$ cat config.mk
export PLATFORM = asap7
export DESIGN_NAME = neuron_preact_accum
export DESIGN_NICKNAME = d
export VERILOG_FILES = /design/src/rtl/neuron_preact_accum.sv
export SDC_FILE = /design/constraint.sdc
export NUM_CORES = 1
export LEC_CHECK = 0
export BUFFER_PORTS_ARGS = -buffer_cell BUFx2_ASAP7_75t_R
export CAP_MARGIN = 10
export CORE_MARGIN = 1
export CORE_UTILIZATION = 61
export CORNER = BC
export CTS_BUF_LIST = BUFx16f_ASAP7_75t_R
export DETAILED_ROUTE_END_ITERATION = 6
export PLACE_DENSITY = 0.84
export SYNTH_ARGS = -nofsm -noshare
export SYNTH_HDL_FRONTEND = slang
export SYNTH_SLANG_ARGS = --single-unit
$ cat constraint.sdc
# times in ps, capacitances in fF
create_clock -name clk -period 1560 [get_ports clk]
set_clock_uncertainty 15 [all_clocks]
set_input_delay 0 -clock clk [delete_from_list [all_inputs] [get_ports clk]]
set_output_delay 0 -clock clk [all_outputs]
set_load 5 [all_outputs]
$ cat src/rtl/neuron_preact_accum.sv
// Reservoir neuron pre-activation: bias + sum of N_TERMS (w*x)>>>15 terms, saturated to Q2.15.
// Optional sat_flag output enabled by defining NEURON_ACCUM_SAT_FLAG_EN.
module neuron_preact_accum #(
    parameter int N_TERMS = 8,
    parameter int ACC_W   = 24
) (
    input  logic        clk,
    input  logic        rst,
    input  logic        start,
    input  logic [15:0] bias,
    input  logic        in_valid,
    output logic        in_ready,
    input  logic [15:0] in_w,
    input  logic [15:0] in_x,
    output logic        out_valid,
    input  logic        out_ready,
    output logic [16:0] out_sum,
    output logic        busy
`ifdef NEURON_ACCUM_SAT_FLAG_EN
    ,
    output logic        sat_flag
`endif
);
    localparam int CNT_W = $clog2(N_TERMS + 1);
    localparam logic signed [ACC_W-1:0] POS_MAX = ACC_W'(65535);
    localparam logic signed [ACC_W-1:0] NEG_MIN = ACC_W'(-65536);

    typedef enum logic [1:0] {IDLE, ACCUM, OUT} state_t;

    state_t                  state_q, state_d;
    logic signed [ACC_W-1:0] acc_q, acc_d;
    logic [CNT_W-1:0]        cnt_q, cnt_d;
    logic [16:0]             sum_q;

    logic signed [15:0]      w_s, x_s;
    logic signed [31:0]      prod;
    logic signed [ACC_W-1:0] term, acc_nxt;
    logic [16:0]             sat_val;
    logic                    accept, last;

    assign w_s     = in_w;
    assign x_s     = in_x;
    assign prod    = 32'(w_s) * 32'(x_s);
    // Arithmetic shift floors toward -inf; the 17-bit result always fits ACC_W.
    assign term    = ACC_W'(prod >>> 15);
    assign acc_nxt = acc_q + term;

    assign in_ready  = (state_q == ACCUM);
    assign out_valid = (state_q == OUT);
    assign busy      = (state_q != IDLE);
    assign out_sum   = sum_q;
    assign accept    = in_valid && in_ready;
    assign last      = (cnt_q == CNT_W'(N_TERMS - 1));

    always_comb begin
        sat_val = acc_nxt[16:0];
        if (acc_nxt > POS_MAX)
            sat_val = 17'h0FFFF;
        else if (acc_nxt < NEG_MIN)
            sat_val = 17'h10000;
    end

    always_comb begin
        state_d = state_q;
        acc_d   = acc_q;
        cnt_d   = cnt_q;
        case (state_q)
            IDLE: begin
                if (start) begin
                    acc_d   = ACC_W'($signed(bias));
                    cnt_d   = '0;
                    state_d = ACCUM;
                end
            end
            ACCUM: begin
                if (accept) begin
                    acc_d = acc_nxt;
                    cnt_d = cnt_q + CNT_W'(1);
                    if (last)
                        state_d = OUT;
                end
            end
            OUT: begin
                if (out_ready)
                    state_d = IDLE;
            end
            default: state_d = IDLE;
        endcase
    end

    always_ff @(posedge clk) begin
        if (rst) begin
            state_q <= IDLE;
            acc_q   <= '0;
            cnt_q   <= '0;
        end else begin
            state_q <= state_d;
            acc_q   <= acc_d;
            cnt_q   <= cnt_d;
        end
    end

`ifdef NEURON_ACCUM_SAT_FLAG_EN
    logic sat_q;

    always_ff @(posedge clk) begin
        if (rst) begin
            sum_q <= '0;
            sat_q <= 1'b0;
        end else if (accept && last) begin
            sum_q <= sat_val;
            sat_q <= (acc_nxt > POS_MAX) || (acc_nxt < NEG_MIN);
        end
    end

    assign sat_flag = sat_q;
`else
    always_ff @(posedge clk) begin
        if (rst)
            sum_q <= '0;
        else if (accept && last)
            sum_q <= sat_val;
    end
`endif

endmodule

==> summary.txt, run 1 <==
Cells after DPL - 2038
row count - 68
Max Fclk - 0.956 GHz
IO Pins - 73
Antenna Nets Post-Route - 0
status - finished clean
M3 Use GR - 24.7%
die area - 428 sq um
hold slack - 2.65 ps
Setup-failing EPs final - 0
Syn Nets - 2215
pins over their slew limit - 0
crit path DAT - 1059 ps
initial DRC count - 405
detailed-route via count - 15314
#FFs+latches synth - 47
critical path's top delay family - adder cells
layer carrying the most global-route usage - M2
ant diodes - 0
CP peak stage delay - 167 ps
minimum clock period - 1045 ps
WP data required - 1573 ps
Design Area, Final - 218 sq um
crit end category - flip-flop
grt total ovfl - 0
1st-pass router iterations - 5
CTS tree - built
first-pass GRT wire length - 6820 um
vias in the first global route - 14596
Synth Flop Type - DFFHQNx1
final WL - 4070 um
share of post-route cells with drive strength above 1 - 39.2%
Netlist Area Pre-Place - 213 sq um
Synth async-reset ratio - 0%
M2 usage - 28.4%
RD Place Congestion - 0.612
RSZ-0062 raised after global routing - false
count leader, synth - INVx1
Port Buffers - 72
largest net degree at the start of global routing - 38
Max-Cap Viols - 0
critical path type - in2reg
Worst Tran Pin Value - 271 ps
Total GRT Usage - 11.7%
Final Hold Fails - 0
Tightest Hold Check Type - in2reg
drt drc - 0
drt via density - 7.41
Die Height - 20.7 um
Initial Utilization - 62.3%
Syn-to-layout area delta - 2.44%
post-synth top area cell - FAx1
H-tree levels - 2
die boundary width - 20.7 um
Clock Latency Late Sink - 33 ps
Startpoint Class - input pin
Worst path slowest cell - FAx1
CTS clock-pin slew for the worst setup and hold paths - 9 ps
Max Fanout on Critical Path - 21
Layout Nets - 2213
root buffer cell - BUFx16f
main area contributors after synthesis - FAx1 (22%), AND2x2 (12%), INVx1 (8.9%)
Post-Syn Instances - 1933
M4 Usage GRT - 1.90%
fin crit share - 67.0%
Core Box Area - 342 sq um
Bufs and invs on worst path - 1
Clock Sinks - 47
Post-synth top cells - INVx1 (432), AND2x2 (282), FAx1 (229)
DR WL/cell - 1.97 um
Final TNS setup - 0 ps
area share of the largest cell type after synthesis - 22.0%
clk buf depth - 2
Synthesis Warnings - 1
Yosys cell types - 40
non-filler instance count after layout - 2068
sequential area share after synthesis - 6.44%
relative slew slack - 15.3%
post-detail-place hpwl - 3350 um
DP Area - 215 sq um
CTS Buf Count - 5
Syn Area/Cell - 0.110 sq um
==> registers in the layout (all words and copies together) (netlist names) <==
name,cells
state_q,2
cnt_q,4
out_sum,17
acc_q,24
==> stage by stage <==
stage / worst slack (ps) / utilization (%)
floorplan: 693 / -
global placement: 503 / 62.7
detailed placement: 488 / 62.7
CTS: 526 / 63.8
global route: 492 / 63.8
finish: 515 / 63.8
==> worst register-to-register path: stages (launching register included) <==
cell and delay (ps):
DFFHQNx1 61, INVx1 36, AND2x2 26, OA21x2 16
OR5x1 32, INVx1 7, AND5x1 34, AOI221x1 15
AO31x2 24, OA221x2 30, OA211x2 32, AO32x1 27
AO221x1 27, OR5x1 29, OA33x2 41, AO32x1 33
==> repair_timing <==
| action | CTS | global route |
|---|---|---|
| endpoints found under the hold margin | 19 | 0 |
| gates resized for setup | 0 | 0 |
| hold buffers | 22 | 0 |
| setup buffers | 0 | 0 |
==> layout by cell type, fill, tap and decap left out, types with 6 or more instances in the layout <==
cell | synthesis | layout
AND2x2 | 282 | 282
AND3x1 | 45 | 45
AND4x1 | 18 | 18
AO211x2 | 9 | 9
AO21x1 | 46 | 46
AO221x1 | 18 | 18
AO22x1 | 9 | 9
AO32x1 | 20 | 20
AOI211x1 | 19 | 19
AOI21x1 | 26 | 26
BUFx16f | 0 | 6
BUFx2 | 101 | 94
DFFHQNx1 | 47 | 47
FAx1 | 229 | 229
INVx1 | 432 | 433
MAJx2 | 49 | 49
NAND2x1 | 68 | 68
NOR2x1 | 75 | 75
NOR3x1 | 6 | 6
OA211x2 | 27 | 27
OA21x2 | 52 | 52
OA22x2 | 7 | 7
OA31x2 | 6 | 6
OAI21x1 | 30 | 30
OR2x2 | 41 | 41
OR3x1 | 36 | 36
OR4x1 | 22 | 22
OR5x1 | 11 | 11
XNOR2x2 | 109 | 109
XOR2x2 | 64 | 64
==> kinds of logic after synthesis <==
family | count (synthesis) | synth area share (%)
and+or+nand+nor | 613 | 26.0
DFF | 47 | 6.44
xor gates and xnor gates | 174 | 13.1
buffers and inverters | 536 | 12.5
AOI/OAI and AO/OA | 285 | 17.0
adders and majority gates | 278 | 25.0
==> final timing paths <==
kind         cells past startpoint  slack, ps     start         end
max                             26        515   in_x[2]  out_sum[4]
max reg2reg                     15       1072  acc_q[5]  out_sum[4]
min                              5          3  in_valid  state_q[0]
min reg2reg                      1         37  acc_q[1]    acc_q[1]
==> area by class of cell <==
| class | instances | area, sq um |
|---|---|---|
| clock buffers | 6 | 1.92 |
| repair buffers | 95 | 6.94 |
| inverters | 432 | 18.9 |
| fillers | 1692 | 124 |
| multi-input cells | 1350 | 173 |
| well taps | 136 | 3.97 |
| flip-flops and latches | 47 | 13.7 |
| clock inverters | 2 | 0.102 |
==> metal layers <==
| metal | part of all wire, % | wire [um] |
|---|---|---|
| M2 | 34 | 1390 |
| M3 | 52 | 2100 |
| M5 | 1.5 | 62 |
| M4 | 13 | 519 |
| M6 | 0 | 0 |
| M7 | 0 | 0 |
Power of run 1 is not shown: default switching activity piles up to over one toggle a cycle in this logic, so the estimate is an artifact.
==> inputs of run 2 (changes only) <==
==> constraint.sdc (replaced) <==
# times in ps, capacitances in fF
create_clock -name clk -period 1010 [get_ports clk]
set_clock_uncertainty 15 [all_clocks]
set_input_delay 0 -clock clk [delete_from_list [all_inputs] [get_ports clk]]
set_output_delay 0 -clock clk [all_outputs]
set_load 5 [all_outputs]
==> run 2 against run 1 <==
Wire length decreased by 1.1%. Final cell count increased by 0.44%. Sequential cell count unchanged. Register-to-register slack got worse by 550 ps. Design area increased by 0.25%. Clock-buffer cell count decreased by 1. Sequential share of layout area about the same. First-iteration DRC count increased by 1.2%. Via count increased by 0.36%. Critical path depth increased by 1. Hold slack got worse by 1.2 ps. Worst setup slack got worse by 470 ps.
==> summary.txt, run 2 (synthesized netlist as in run 1, its figures left out) <==
Layout Nets - 2223 (was 2213)
CTS clock-pin slew for the worst setup and hold paths - 10 ps (was 9 ps)
vias in the first global route - 14673 (was 14596)
RD Place Congestion - 0.595 (was 0.612)
CTS tree - built (unchanged)
drt via density - 7.40 (was 7.41)
Antenna Nets Post-Route - 0 (unchanged)
share of post-route cells with drive strength above 1 - 39.6% (was 39.2%)
WP data required - 1022 ps (was 1573 ps)
post-detail-place hpwl - 3370 um (was 3350 um)
Initial Utilization - 62.3% (unchanged)
DR WL/cell - 1.94 um (was 1.97 um)
most frequent cells in the layout - INVx1 (432), AND2x2 (282), FAx1 (229) (was INVx1 (433), AND2x2 (282), FAx1 (229))
first-pass GRT wire length - 6790 um (was 6820 um)
Max Fclk - 1.04 GHz
root buffer cell - BUFx16f (unchanged)
clk buf depth - 2 (unchanged)
pins over their slew limit - 0 (unchanged)
1st-pass router iterations - 4 (was 5)
Post-CTS Setup Bufs - 0 (unchanged)
crit end category - flip-flop (unchanged)
H-tree levels - 2 (unchanged)
CP peak stage delay - 131 ps (was 167 ps)
r2r setup slk - 520 ps (was 1072 ps)
Cells after DPL - 2047 (was 2038)
Biggest register - acc_q (unchanged)
Startpoint Class - input pin (unchanged)
Syn-to-layout area delta - 2.70% (was 2.44%)
worst r2r dst - out_sum[0] (was out_sum[4])
CTS Buf Count - 5 (unchanged)
Design Area, Final - 219 sq um (was 218 sq um)
final WL - 4030 um (was 4070 um)
HP Start - start (was in_valid)
minimum clock period - 966 ps
IO Pins - 73 (unchanged)
critical path type - in2reg (unchanged)
die boundary width - 20.7 um (unchanged)
Setup-failing EPs final - 0 (unchanged)
Port Buffers - 72 (unchanged)
RSZ-0062 raised after global routing - false (unchanged)
Final Hold Fails - 0 (unchanged)
Tightest Hold Check Type - in2reg (unchanged)
hold path endpoint - state_q[0] (unchanged)
Worst Tran Pin Value - 202 ps (was 271 ps)
Worst path slowest cell - FAx1 (unchanged)
critical path's top delay family - adder cells (unchanged)
Clock Sinks - 47 (unchanged)
non-filler instance count after layout - 2077 (was 2068)
cells on worst reg2reg path - 15 (unchanged)
most common cell after layout, fill and taps aside - INVx1 (unchanged)
grt total ovfl - 0 (unchanged)
detailed-route via count - 15369 (was 15314)
status - finished clean (unchanged)
Max-Cap Viols - 0 (unchanged)
Bufs and invs on worst path - 3 (was 1)
Total GRT Usage - 11.5% (was 11.7%)
largest net degree at the start of global routing - 38 (unchanged)
drt drc - 0 (unchanged)
most used cell, CP - FAx1
initial DRC count - 410 (was 405)
hold slack - 1.50 ps (was 2.65 ps)
worst r2r src - acc_q[5] (unchanged)
hold path depth - 4 (was 5)
crit path DAT - 978 ps (was 1059 ps)
Final TNS setup - 0 ps (unchanged)
Core Box Area - 342 sq um (unchanged)
Die Height - 20.7 um (unchanged)
DP Area - 215 sq um (about the same)
ant diodes - 0 (unchanged)
relative slew slack - 36.9% (was 15.3%)
fin crit share - 95.6%
row count - 68 (unchanged)
die area - 428 sq um (unchanged)
Clock Latency Late Sink - 33 ps (about the same)
Max Fanout on Critical Path - 21 (unchanged)
max FFs per register - 24 (unchanged)
-- run 2: worst max-delay path by stage --
stage	start	endpoint	slack (ps)	cells past startpoint
6_report	in_x[6]	out_sum[0]	44	27
5_1_grt	in_x[6]	out_sum[15]	19	27
4_1_cts	in_w[0]	out_sum[0]	56	27
3_5_place_dp	in_w[0]	out_sum[0]	19	27
3_3_place_gp	in_w[0]	out_sum[15]	38	27
2_1_floorplan	in_x[5]	out_sum[6]	143	33
-- run 2: metal layers --
metal	vias to the layer above	track usage, %	wire length [um]
M1	5555	-	-
M2	8660	27.8	1370
M3	1113	24.7	2110
M4	41	1.99	507
M5	0	1.16	42
M6	0	0	0
M7	-	0	0
-- run 2: layout make-up --
cell class                      instances  area [sq um]
Tap cell                              136          3.97
Clock buffer                            5          1.60
Fill cell                            1713           123
Multi-Input combinational cell       1350           173
Sequential cell                        47          13.7
Clock inverter                          2         0.117
Timing Repair Buffer                  105          7.80
Inverter                              432          18.9
-- run 2: what timing repair did --
action / 4_1_cts / 5_1_grt
hold buffers: 23 / 0
gates resized for setup: 0 / 0
endpoints found under the hold margin: 19 / 0
-- run 2: metrics by stage --
step           worst slack, ps  util (%)
6_report                  44.1      63.9
5_1_grt                   19.1      63.9
4_1_cts                   56.3      63.9
3_5_place_dp              19.5      62.9
3_3_place_gp              37.7      62.9
2_1_floorplan              143         -
-- run 2: worst register-to-register path, stage delays in order, from the launching register on --
cell and delay, ps:
DFFHQNx1 61, INVx1 38, AND2x2 27, OA21x2 17, OR5x1 33, INVx1 7
AND5x1 34, AOI221x1 14, AO31x2 24, OA221x2 30, OA211x2 32, AO32x1 27
AO221x1 26, OR5x1 28, OA33x2 41, AO32x1 33
Power of run 2 is left out for the same reason.
